[src/rtl/serial_rx_sequencer.sv]
`default_nettype none
// ============================================================================
// Module      : serial_rx_sequencer
// Description : UART-style receive controller. It drives shift/load strobes
//               into an external serial-to-parallel shifter and provides a
//               valid/ready handshake with framing-error and overrun flags.
// Revision    : 1.0 - initial release
// ============================================================================
module serial_rx_sequencer #(
    parameter int CLKS_PER_BIT = 16,
    parameter int DATA_BITS    = 8
) (
    input  logic clk,
    input  logic reset,
    input  logic serin,
    output logic shift_en,
    output logic shift_bit,
    output logic load,
    output logic rx_valid,
    input  logic rx_ready,
    output logic busy,
    output logic frame_err,
    output logic overrun
);

    localparam int c_BAUD_W = $clog2(CLKS_PER_BIT);
    localparam int c_BIT_W  = $clog2(DATA_BITS + 1);

    localparam logic [c_BAUD_W-1:0] c_BAUD_HALF = c_BAUD_W'(CLKS_PER_BIT / 2 - 1);
    localparam logic [c_BAUD_W-1:0] c_BAUD_LAST = c_BAUD_W'(CLKS_PER_BIT - 1);
    localparam logic [c_BIT_W-1:0]  c_BIT_LAST  = c_BIT_W'(DATA_BITS - 1);

    localparam logic [2:0] c_ST_IDLE  = 3'd0;
    localparam logic [2:0] c_ST_START = 3'd1;
    localparam logic [2:0] c_ST_DATA  = 3'd2;
    localparam logic [2:0] c_ST_STOP  = 3'd3;
    localparam logic [2:0] c_ST_BREAK = 3'd4;

    logic                r_sync1;
    logic                r_serin_s;
    logic [2:0]          r_state;
    logic [c_BAUD_W-1:0] r_baud;
    logic [c_BIT_W-1:0]  r_bits;
    logic                r_shift_en;
    logic                r_shift_bit;
    logic                r_load;
    logic                r_rx_valid;
    logic                r_busy;
    logic                r_frame_err;
    logic                r_overrun;

    logic [2:0]          w_state_nxt;
    logic [c_BAUD_W-1:0] w_baud_nxt;
    logic [c_BIT_W-1:0]  w_bits_nxt;
    logic                w_shift_en_nxt;
    logic                w_shift_bit_nxt;
    logic                w_load_nxt;
    logic                w_rx_valid_nxt;
    logic                w_frame_err_nxt;
    logic                w_overrun_nxt;

    always_ff @(posedge clk) begin
        if (reset) begin
            r_sync1     <= 1'b1;
            r_serin_s   <= 1'b1;
            r_state     <= c_ST_IDLE;
            r_baud      <= '0;
            r_bits      <= '0;
            r_shift_en  <= 1'b0;
            r_shift_bit <= 1'b0;
            r_load      <= 1'b0;
            r_rx_valid  <= 1'b0;
            r_busy      <= 1'b0;
            r_frame_err <= 1'b0;
            r_overrun   <= 1'b0;
        end else begin
            r_sync1     <= serin;
            r_serin_s   <= r_sync1;
            r_state     <= w_state_nxt;
            r_baud      <= w_baud_nxt;
            r_bits      <= w_bits_nxt;
            r_shift_en  <= w_shift_en_nxt;
            r_shift_bit <= w_shift_bit_nxt;
            r_load      <= w_load_nxt;
            r_rx_valid  <= w_rx_valid_nxt;
            r_busy      <= (w_state_nxt != c_ST_IDLE);
            r_frame_err <= w_frame_err_nxt;
            r_overrun   <= w_overrun_nxt;
        end
    end

    always_comb begin
        w_state_nxt     = r_state;
        w_baud_nxt      = r_baud + c_BAUD_W'(1);
        w_bits_nxt      = r_bits;
        w_shift_en_nxt  = 1'b0;
        w_shift_bit_nxt = r_shift_bit;
        w_load_nxt      = 1'b0;
        w_rx_valid_nxt  = r_rx_valid & ~rx_ready;
        w_frame_err_nxt = 1'b0;
        w_overrun_nxt   = 1'b0;

        case (r_state)
            c_ST_IDLE: begin
                w_baud_nxt = '0;
                if (!r_serin_s) w_state_nxt = c_ST_START;
            end
            c_ST_START: begin
                // A line that is high again at mid start bit was a glitch.
                if (r_baud == c_BAUD_HALF)
                    w_state_nxt = r_serin_s ? c_ST_IDLE : c_ST_DATA;
            end
            c_ST_DATA: begin
                if (r_baud == c_BAUD_LAST) begin
                    w_baud_nxt      = '0;
                    w_shift_en_nxt  = 1'b1;
                    w_shift_bit_nxt = r_serin_s;
                    w_bits_nxt      = r_bits + c_BIT_W'(1);
                    if (r_bits == c_BIT_LAST) w_state_nxt = c_ST_STOP;
                end
            end
            c_ST_STOP: begin
                if (r_baud == c_BAUD_LAST) begin
                    if (r_serin_s) begin
                        w_state_nxt = c_ST_IDLE;
                        // A word accepted in this very cycle frees the register.
                        if (!r_rx_valid || rx_ready) begin
                            w_load_nxt     = 1'b1;
                            w_rx_valid_nxt = 1'b1;
                        end else begin
                            w_overrun_nxt  = 1'b1;
                        end
                    end else begin
                        w_frame_err_nxt = 1'b1;
                        w_state_nxt     = c_ST_BREAK;
                    end
                end
            end
            c_ST_BREAK: begin
                w_baud_nxt = '0;
                if (r_serin_s) w_state_nxt = c_ST_IDLE;
            end
            default: begin
                w_state_nxt = c_ST_IDLE;
            end
        endcase

        if (w_state_nxt != r_state) begin
            w_baud_nxt = '0;
            w_bits_nxt = '0;
        end
    end

    assign shift_en  = r_shift_en;
    assign shift_bit = r_shift_bit;
    assign load      = r_load;
    assign rx_valid  = r_rx_valid;
    assign busy      = r_busy;
    assign frame_err = r_frame_err;
    assign overrun   = r_overrun;

endmodule
`default_nettype wire

[config.mk]
export PLATFORM = ihp-sg13g2
export DESIGN_NAME = serial_rx_sequencer
export DESIGN_NICKNAME = d
export VERILOG_FILES = /design/src/rtl/serial_rx_sequencer.sv
export SDC_FILE = /design/constraint.sdc
export NUM_CORES = 1
export LEC_CHECK = 0
export BUFFER_PORTS_ARGS = -buffer_cell sg13g2_buf_4
export CAP_MARGIN = 0
export CORE_ASPECT_RATIO = 0.8
export CORE_MARGIN = 20
export CORE_UTILIZATION = 30
export DETAILED_ROUTE_END_ITERATION = 16
export GPL_ROUTABILITY_DRIVEN = 0
export REMOVE_ABC_BUFFERS = 1
export SLEW_MARGIN = 20
export SYNTH_ARGS = -nofsm -noshare
export SYNTH_HDL_FRONTEND = slang
export SYNTH_SLANG_ARGS = --single-unit
[constraint.sdc]
create_clock -name clk -period 1.5 [get_ports clk]
set_input_delay 0.225 -clock clk [delete_from_list [all_inputs] [get_ports clk]]
set_output_delay 0.225 -clock clk [all_outputs]
set_load 0.05 [all_outputs]
# After elaboration in Yosys (flattened, before gate mapping)
# Index checks and enable logic that the tools add are counted.
classes:
  add_sub_neg: 2
  n_mul: 0
  div: 0
  magnitude_cmp: 0
  n_eq_ne: 8
  shifts: 0
  mux: 19
  bitwise: 6
  n_reduce_logical: 10
ops:
  columns: ["op", "n"]
  rows:
  - ["3-bit 2-to-1 mux", 7]
  - ["3-bit one-hot mux with 5 select lines", 1]
  - ["4-bit by 1-bit adder with 4-bit output (second input constant)", 2]
  - ["4-bit by 3-bit == test with 1-bit output (second input constant)", 2]
  - ["1-bit 2-to-1 mux", 8]
  - ["4-bit one-hot mux with 2 select lines", 1]
  - ["3-bit by 2-bit == test with 1-bit output (second input constant)", 2]
  - ["2-bit OR reduction", 3]
  - ["1-bit NOT", 5]
  - ["4-bit == test (second input constant)", 1]
  - ["4-bit 2-to-1 mux", 1]
  - ["4-bit OR reduction", 1]
  - ["3-bit by 1-bit == test with 1-bit output (second input constant)", 1]
  - ["3-bit == test (second input constant)", 1]
  - ["3-bit zero test", 1]
  - ["3-bit != test", 1]
  - ["3-bit nonzero test", 1]
  - ["3-bit OR reduction", 1]
  - ["2-bit 2-to-1 mux", 1]
  - ["2-bit AND reduction", 1]
  - ["1-bit AND", 1]
  - ["1-bit zero test", 1]
  - ["1-bit logical OR", 1]
word_totals:
  reg_bits: 20
  latchBits: 0
  ramBits: 0
  mem_bits_ro: 0
  inputBits: 4
  out_inout_bits: 7
  wordCells: 57
  n_memories: 0

# Longest topological paths before layout
# Gate-level depths: netlist of run 1.
depth:
  word_depth: 6
  depth_mapped: 5
  depth_no_buf: 4

# Worst setup path before layout of run 1
# Ideal clock, no wire load.
synth_path:
  path_kind: "register -> register"
  startpoint: "register r_baud[3]"
  endpoint: "register r_bits[1]"
  setup_ps: 118
  arrival_ps: 861
  required_time_ps: 1382
  setup_slack_ps: 521
  stages_incl_launch_ff: 6
  n_path_buf: 1
  period_less_slack_ps: 979
  path_cell_list: "dfrbpq_1 > buf_8 > nand4_1 > nor4_1 > xor2_1 > and2_1"
synth_via:
  elab_chain_cells: 5
  word_cells_on_any_way: 9
  cone_classes: "eq/ne (3); mux (4); reduce/logical (2)"
synth_rtl:
  columns: ["item", "line", "text"]
  rows:
  - ["from (decl)", "42", "logic [c_BAUD_W-1:0] r_baud;"]
  - ["from (signal assigned)", "80", "r_baud <= w_baud_nxt;"]
  - ["4-bit == test or 4-bit by 3-bit == test with 1-bit output (tied branches)", "114, 123, 110", null]
  - ["3-bit 2-to-1 mux (on tied branches)", "123, 110, 114", null]
  - ["3-bit one-hot mux with 5 select lines", "103", "case (r_state)"]
  - ["3-bit != test", "148", "if (w_state_nxt != r_state) begin"]
  - ["2-bit OR reduction (no line)", null, null]
  - ["to (signal assigned)", "81", "r_bits <= w_bits_nxt;"]
  - ["to (decl)", "43", "logic [c_BIT_W-1:0] r_bits;"]
# Several ways; a longest one is shown, not always the timed one.
# A chain may end at the register's enable or synchronous reset.

# Worst setup path in the final report of run 1
layout_path:
  startpoint: "register r_state[1]"
  endpoint: "register r_rx_valid (netlist: rx_valid)"
layout_via:
  elab_chain_cells: 2
layout_rtl:
  columns: ["item", "line", "text"]
  rows:
  - ["from (decl)", "41", "logic [2:0] r_state;"]
  - ["from (signal assigned)", "66", "r_state <= c_ST_IDLE;"]
  - ["from (signal assigned)", "79", "r_state <= w_state_nxt;"]
  - ["3-bit by 2-bit == test with 1-bit output", "103", null]
  - ["1-bit 2-to-1 mux", "103", null]
  - ["to (signal assigned)", "85", "r_rx_valid <= w_rx_valid_nxt;"]
  - ["to (decl)", "47", "logic r_rx_valid;"]
# Every way passes these cells.

==> results of run 1 <==
-- area by class of cell --
type	instances	area, µm²	area share [%]
Tie cell	20	145.2	6.820
Multi-Input combinational cell	71	727.6	34.19
Clock buffer	5	72.58	3.410
Inverter	4	21.77	1.023
Timing Repair Buffer	15	181.4	8.525
Sequential cell	20	979.8	46.04
-- worst min-delay path by stage --
| stage | from | endpoint | slack, ns |
|---|---|---|---|
| floorplan | r_bits[3] | r_bits[3] | 0.26 |
| global placement | r_bits[3] | r_bits[3] | 0.27 |
| detailed placement | r_bits[3] | r_bits[3] | 0.28 |
| CTS | reset | busy | 0.18 |
| global route | reset | r_state[0] | 0.17 |
| finish | reset | r_state[0] | 0.18 |
-- worst max-delay path, delay by kind of cell (launching register included) --
kind,cells,cell delay [ns]
and+or+nand+nor,3,0.60
DFF,1,0.21
buffers and inverters,1,0.15
AOI/OAI and AO/OA,1,0.15
-- metrics by stage --
step / setup slack [ns] / cell area (µm²) / power [mW]
global route: 0.1316 / 2128 / 1.027
detailed placement: 0.2905 / 2056 / 0.7661
finish: 0.2720 / 2128 / 0.9956
CTS: 0.2689 / 2128 / 1.006
global placement: 0.2960 / 2056 / 0.7661
floorplan: 0.5125 / 1874 / 0.7521
-- cells in the mapped netlist, types with 3 or more instances --
cell type,count,area [µm²]
a21oi_1,6,54.43
and2_1,6,54.43
and3_1,3,38.10
dfrbpq_1,20,979.8
inv_1,4,21.77
nand2_1,6,43.55
nand2b_1,4,36.29
nand4_1,3,32.66
nor2_1,5,36.29
nor2b_1,4,36.29
nor3_1,7,63.50
o21ai_1,4,36.29
or2_1,3,27.22
xnor2_1,5,72.58
-- layout by cell type, fill, tap and decap left out, types with 2 or more instances in the layout --
cell	instances
and3_1	3
buf_4	15
o21ai_1	4
dfrbpq_1	20
tiehi	20
a21oi_1	6
or2_1	3
nor3_1	7
xnor2_1	5
nor2_1	5
nand4_1	3
nand3_1	2
buf_1	5
nor4_1	2
nor2b_1	4
inv_1	4
xor2_1	2
nand2_1	6
a221oi_1	2
and2_1	6
nand2b_1	4
-- routing by layer --
layer	share of wire, %	track usage (%)
Metal5	0	0
Metal4	0.87	0
Metal3	44	4.561
Metal2	55	6.860
-- power by group --
part	internal, mW	switching, mW	total (mW)
clock network	0.122	0.115	0.237
registers	0.722	0.00388	0.726
logic	0.0118	0.0206	0.0324
-- kinds of logic (layout without fill, tap and decap cells) --
group	after synthesis	count (layout)	share of synthesized area, %
compound gates	14	14	7.906
xor+xnor	7	7	5.606
buf+inv	9	24	5.406
flops	20	20	54.06
other cells	1	20	0.4004
simple gates	50	50	26.63
==> impl_metrics.toml, run 1 <==
[outcome]
status = "complete, no violations"

[setup_path]
crit_path_top_delay_cell = "nand4_1"
crit_required_ns = 1.56
timing.rr.start = "r_state[1]"
crit_end = "rx_valid"
cp_cell_sequence = "buf_1 > nor2b_1 > nand4_1 > o21ai_1 > nor2b_1"
r2r_setup_slack_ns = 0.27
critPathMaxFanout = 7
worstSetupEndpointType = "flop"
critPathMostFrequentCell = "nor2b_1"
startpoint = "r_state[1]"
timing.rr.end = "rx_valid"
reg2regPathDepth = 5
worstPathArrival_ns = 1.29
critPathLaunchType = "flop"
path_class = "reg2reg"
slowest_delay_ns = 0.29

[sta]
max_freq_ghz = 0.8143
setup_violations = 0
final.setup.tns_ns = 0
hold_viol_final = 0
min_period_ns = 1.228
period_share_pct = 81.87
tightest_slew_ns = 0.3083
maxSlewHeadroom_pct = 87.70
finClkSkew_ns = 0.002710
drv_fanout = 0
rsz0062_at_grt = "no"
holdWs_ns = 0.1819
finalMaxSlewViolations = 0

[die]
start_util_pct = 32.65
ioPinCount = 11
die_x_um = 126.9
die_h_um = 109.5
dieArea_mm2 = 0.01390
core_mm2 = 0.005552
tap_cells = 0
rows = 17

[synthesis]
yosys_warnings = 1
yosysSeqAreaShare_pct = 54.06
syn_area_mm2 = 0.001813
synth_cells = 101
ys_seq_elements = 20
avgSynthCellArea_um2 = 17.95
yosysUniqueCellTypes = 29
ys.flop_type = "dfrbpq_1"

[route]
drc_errors = 0
wl_metal2_um = 1391
viasPerCell = 5.370
dr_wl_metal3_um = 1119
first_pass_iters = 6
avgRoutedWirePerCell_um = 18.76
wl_um = 2533
wl_metal4_um = 22
drtIter0Drc = 65
antenna_left = 0
vias = 725

[finish]
fin_util_pct = 38.33
fill_cells = 354
diodes = 0
drive_gt1_share_pct = 13.33
nNetsFinal = 141
area_growth_pct = 17.42
fin_cells = 135
largestRegisters = "r_baud x4, r_bits x4, r_state x3"

[power]
p_per_area_mw_per_mm2 = 467.8
leakagePower_nw = 222.2
ir_worst_vdd_v = 0.004392

[grt]
grt_pass1_wl_um = 4183
grt_pass1_vias = 719
overflow = 0
grtUsageTotal_pct = 2.793
grt_max_degree = 9
antenna_found_initial = 0

[clocking]
hold_buffers = 0
clk_path_buf_depth = 2
root_buffer = "buf_4"
clk_latency_ns = 0.19
cts_num_sinks = 20
htreeDepth = 2
cts_post_setup_buffers_inserted = 0
clkTransAtPathRegs_ns = 0.04
cts_made_buffers = 5
cts_tree = "done"
cts_resized = 0

[hold_path]
holdPathStages = 2
hp-class = "in2reg"

[placement]
dp_cells = 130
port_buffers = 10
hpwlAfterDp_um = 2014

[flow_run]
cap_violations = 0
Power figures use the tool's default switching activity.
==> run 2, diff against run 1 <==
==> constraint.sdc (replaced) <==
create_clock -name clk -period 1.18 [get_ports clk]
set_input_delay 0.177 -clock clk [delete_from_list [all_inputs] [get_ports clk]]
set_output_delay 0.177 -clock clk [all_outputs]
set_load 0.05 [all_outputs]
==> run 2 against run 1 <==
  * Non-clock buffer count up 6
  * Register-to-register slack worse by 0.18 ns
  * Power up 27%
  * Final cell count up 4.4%
  * Global-route usage up 0.25 points
  * Sequential power up 27%
  * Critical path type unchanged
  * Largest power group unchanged
==> impl_metrics.toml, run 2 (synthesis gave the netlist of run 1 again) <==
[route]
drtIter0Drc = 41
drc_errors = 0
viasPerCell = 5.574
wl_um = 2886
antenna_left = 0
vias = 786
avgRoutedWirePerCell_um = 20.47
first_pass_iters = 4

[die]
rows = 17
start_util_pct = 32.65
core_mm2 = 0.005552
die_h_um = 109.5
die_x_um = 126.9
ioPinCount = 11
dieArea_mm2 = 0.01390
tap_cells = 0

[power]
leakagePower_nw = 217.0
ir_worst_vdd_v = 0.004861
p_per_area_mw_per_mm2 = 578.7

[setup_path]
reg2regPathDepth = 6
worstSetupEndpointType = "flop"
startpoint = "r_baud[3]"
timing.rr.start = "r_baud[3]"
r2r_setup_slack_ns = 0.09
crit_end = "shift_bit"
critPathLaunchType = "flop"
crit_required_ns = 1.24
critPathMaxFanout = 8
worstPathArrival_ns = 1.15
timing.rr.end = "shift_bit"
path_class = "reg2reg"

[placement]
hpwlAfterDp_um = 2235
dp_cells = 134
port_buffers = 10
dpl_worst_slack_ns = 0.06967

[clocking]
clk_path_buf_depth = 2
cts_num_sinks = 20
cts_made_buffers = 5
clk_latency_ns = 0.19
root_buffer = "buf_4"
cts_tree = "done"
hold_buffers = 0
clkTransAtPathRegs_ns = 0.04
htreeDepth = 2

[sta]
rsz0062_at_grt = "no"
max_freq_ghz = 0.9153
drv_fanout = 0
setup_violations = 0
min_period_ns = 1.092
tightest_slew_ns = 0.2047
setup_slack_ns = 0.08752
finalMaxSlewViolations = 0
hold_viol_final = 0
final.setup.tns_ns = 0
maxSlewHeadroom_pct = 91.84
holdWs_ns = 0.1392
period_share_pct = 92.58
finClkSkew_ns = 0.001794

[finish]
diodes = 0
drive_gt1_share_pct = 13.48
area_growth_pct = 20.42
nNetsFinal = 147
fin_cells = 141
largestRegisters = "r_baud x4, r_bits x4, r_state x3"
mostFrequentLayoutCells = "dfrbpq_1 (20), tiehi (20), buf_4 (15), buf_1 (11), nor3_1 (7)"

[flow_run]
cap_violations = 0

[outcome]
status = "complete, no violations"

[grt]
antenna_found_initial = 0
grt_pass1_wl_um = 4651
overflow = 0
grt_max_degree = 9
grtUsageTotal_pct = 3.042
grt_pass1_vias = 795

[hold_path]
hp-class = "in2reg"
==> run 2: per-layer routing <==
metal | part of all wire, % | up-vias | wire, µm | track usage, %
Metal1 | - | 423 | - | -
Metal2 | 55 | 347 | 1600 | 7.726
Metal3 | 42 | 16 | 1226 | 4.768
Metal4 | 2.0 | 0 | 58 | 0
Metal5 | 0 | - | 0 | 0
==> run 2: stage by stage <==
step | cell area, µm² | util, % | total power [mW]
after global routing | 2183 | 39.31 | 1.303
after detailed placement | 2085 | 37.55 | 0.9752
after floorplan | 1874 | - | 0.9560
after global placement | 2085 | 37.55 | 0.9747
final | 2183 | 39.31 | 1.263
after CTS | 2157 | 38.86 | 1.273
==> run 2: worst max-delay path, stage by stage (launching register included) <==
cell and delay [ns]:
dfrbpq_1 0.27, nand4_1 0.14, buf_1 0.15, nor3_2 0.15
buf_1 0.11, nand2_1 0.06, a21oi_1 0.07
==> run 2: power by group <==
group	total, mW	internal [mW]	switching, mW
registers	0.923	0.918	0.00457
logic	0.0434	0.0155	0.0279
clock network	0.297	0.155	0.141
total	1.26	1.09	0.174
==> run 2: what timing repair did <==
| action | in CTS | in global routing |
|---|---|---|
| setup buffers | 0 | 2 |
| endpoints found under the setup margin | 0 | 2 |
| gates resized for setup | 0 | 1 |
==> run 2: worst min path at each step <==
stage	startpoint	endpoint	slack (ns)	depth (start not counted)
after detailed placement	r_sync1	r_serin_s	0.28	1
final	reset	rx_valid	0.14	2
after global routing	reset	rx_valid	0.13	2
after global placement	r_bits[3]	r_bits[3]	0.27	1
after floorplan	reset	busy	0.23	1
after CTS	reset	rx_valid	0.13	2
==> run 2: final cells by class <==
| class | count | area, µm² |
|---|---|---|
| Timing Repair Buffer | 21 | 225.0 |
| Sequential cell | 20 | 979.8 |
| Multi-Input combinational cell | 71 | 738.5 |
| Clock buffer | 5 | 72.58 |
| Inverter | 4 | 21.77 |
| Tie cell | 20 | 145.2 |
| Fill cell | 352 | 3369 |
==> run 3, diff against run 2 <==
--- a/config.mk
+++ b/config.mk
@@ -17,3 +17,4 @@
 export SYNTH_ARGS = -nofsm -noshare
 export SYNTH_HDL_FRONTEND = slang
 export SYNTH_SLANG_ARGS = --single-unit
+export TNS_END_PERCENT = 1
==> constraint.sdc (replaced) <==
create_clock -name clk -period 0.9 [get_ports clk]
set_input_delay 0.135 -clock clk [delete_from_list [all_inputs] [get_ports clk]]
set_output_delay 0.135 -clock clk [all_outputs]
set_load 0.05 [all_outputs]
==> run 3 against run 2 <==
  * Sequential share of layout area decreased by 3.0 points
  * Critical path depth unchanged
  * Clock power grew 33%
  * Flip-flop and latch count stayed put
  * Power up 32%
  * Via count increased by 3.8%
  * Maximum frequency rose by 11%
  * Clock-buffer cell count unchanged
  * Register-to-register slack got worse by 0.17 ns
  * Cell area grew 8.1%
  * Routed wire length grew 0.97%
  * The run now ends with negative setup slack unresolved
  * Worst setup slack worse by 0.17 ns
==> impl_metrics.toml, run 3 (synthesis gave the netlist of run 1 again) <==
[finish]
fin_cells = 159
mostFrequentLayoutCells = "buf_1 (23), tiehi (20), buf_4 (16), dfrbpq_1 (15)"
fill_cells = 350
nNetsFinal = 165
final_common_cell = "buf_1"
drive_gt1_share_pct = 19.50
diodes = 0
final_area_mm2 = 0.002361
largestRegisters = "r_baud x4, r_bits x4, r_state x3"
area_growth_pct = 30.23

[power]
leakagePower_nw = 207.6
power_mw = 1.672
intPower_mw = 1.438
p_switching_mw = 0.2347
power_frac_clock_pct = 23.6
power_frac_seq_pct = 72.4
switching_share_pct = 14.04
pwr-share-comb_pct = 4.1
ir_worst_vdd_v = 0.002711
p_per_area_mw_per_mm2 = 708.5

[setup_path]
crit_required_ns = 0.97
startpoint = "r_baud[0]"
cpLargestDelayFamily = "simple AND/OR/NAND/NOR gates"
cp.depth = 6
timing.rr.end = "r_state[1]"
worstSetupEndpointType = "flop"
slowest_delay_ns = 0.21
crit_end = "r_state[1]"
r2r_setup_slack_ns = -0.08
crit_buf_inv = 3
reg2regPathDepth = 6
cp_cell_sequence = "buf_8 > nand4_1 > buf_1 > buf_1 > o21ai_1 > and3_1"
worstPathArrival_ns = 1.05
critPathLaunchType = "flop"
critPathMaxFanout = 4
path_class = "reg2reg"
crit_path_top_delay_cell = "dfrbpq_2"
timing.rr.start = "r_baud[0]"
critPathMostFrequentCell = "buf_1"

[die]
tap_cells = 0
rows = 17
core_mm2 = 0.005552
die_h_um = 109.5
dieArea_mm2 = 0.01390
ioPinCount = 11
die_x_um = 126.9
start_util_pct = 32.65

[clocking]
cts_tree = "done"
hold_buffers = 0
cts_num_sinks = 20
root_buffer = "buf_4"
htreeDepth = 2
cts_made_buffers = 5
clk_path_buf_depth = 2
clkTransAtPathRegs_ns = 0.04
clk_latency_ns = 0.19

[sta]
drv_fanout = 0
finalMaxSlewViolations = 0
min_period_ns = 0.9800
setup_slack_ns = -0.08001
period_share_pct = 108.9
maxSlewHeadroom_pct = 91.72
max_freq_ghz = 1.020
final.setup.tns_ns = -0.6864
hold_viol_final = 0
finClkSkew_ns = 0.003403
tightest_slew_ns = 0.2076
rsz0062_at_grt = "yes"
setup_violations = 15

[route]
drtIter0Drc = 35
first_pass_iters = 3
avgRoutedWirePerCell_um = 18.33
wl_um = 2914
antenna_left = 0
drc_errors = 0
viasPerCell = 5.132
vias = 816

[outcome]
violations = "negative setup slack"
status = "complete, but fails checks"

[placement]
dp_cells = 152
hpwlAfterDp_um = 2272
dpl_cell_area_mm2 = 0.002232
port_buffers = 10

[grt]
antenna_found_initial = 0
grtUsageTotal_pct = 3.166
grt_pass1_vias = 843
grt_pass1_wl_um = 4824
overflow = 0
grt_max_degree = 8

[hold_path]
hold_path.startpoint = "reset"
hp-class = "in2reg"
holdPathStages = 2

[flow_run]
cap_violations = 0
run 3: final cells by class:
type | count | area [µm²] | share of cell area, %
flip-flops and latches | 20 | 988.8 | 41.89
multi-input cells | 71 | 745.7 | 31.59
tie cells | 20 | 145.2 | 6.149
inverters | 4 | 21.77 | 0.9224
repair buffers | 39 | 386.5 | 16.37
clock buffers | 5 | 72.58 | 3.075
run 3: routing by layer:
| layer | vias to the layer above | global-route usage [%] | wire length [µm] |
|---|---|---|---|
| Metal3 | 4 | 5.131 | 1265 |
| Metal4 | 0 | 0 | 21 |
| Metal2 | 356 | 7.826 | 1627 |
| Metal1 | 456 | - | - |
| Metal5 | - | 0 | 0 |
run 3: metrics by stage:
stage | util [%] | hold slack (ns) | worst slack (ns)
2_1_floorplan | - | 0.1877 | -0.08751
3_3_place_gp | 40.20 | 0.2709 | -0.07829
3_5_place_dp | 40.20 | 0.2728 | -0.08079
4_1_cts | 42.29 | 0.09623 | -0.06550
5_1_grt | 42.52 | 0.09058 | -0.1572
6_report | 42.52 | 0.09965 | -0.08001
run 3: what timing repair did:
action | CTS | global route
endpoints found under the hold margin | 0 | 0
endpoints found under the setup margin | 17 | 17
setup buffers | 2 | 0
pin swaps | 6 | 2
gates resized for setup | 6 | 2
run 3: worst register-to-register path: stages (launching register included):
cell and delay, ns:
dfrbpq_2 0.21, buf_8 0.08, nand4_1 0.16, buf_1 0.11
buf_1 0.07, o21ai_1 0.09, and3_1 0.13
run 3: worst min path at each step:
stage / endpoint / slack, ns
global route: busy / 0.09
floorplan: busy / 0.19
detailed placement: r_serin_s / 0.27
CTS: r_state[0] / 0.1
global placement: r_bits[3] / 0.27
finish: r_state[0] / 0.1
run 3: power groups by stage:
stage               Sequential (mW)  Clock [mW]  Combinational (mW)
global route                   1.21       0.443              0.0750
detailed placement             1.22           0              0.0618
floorplan                      1.23           0              0.0258
CTS                            1.21       0.407              0.0656
finish                         1.21       0.394              0.0678
global placement               1.22           0              0.0620
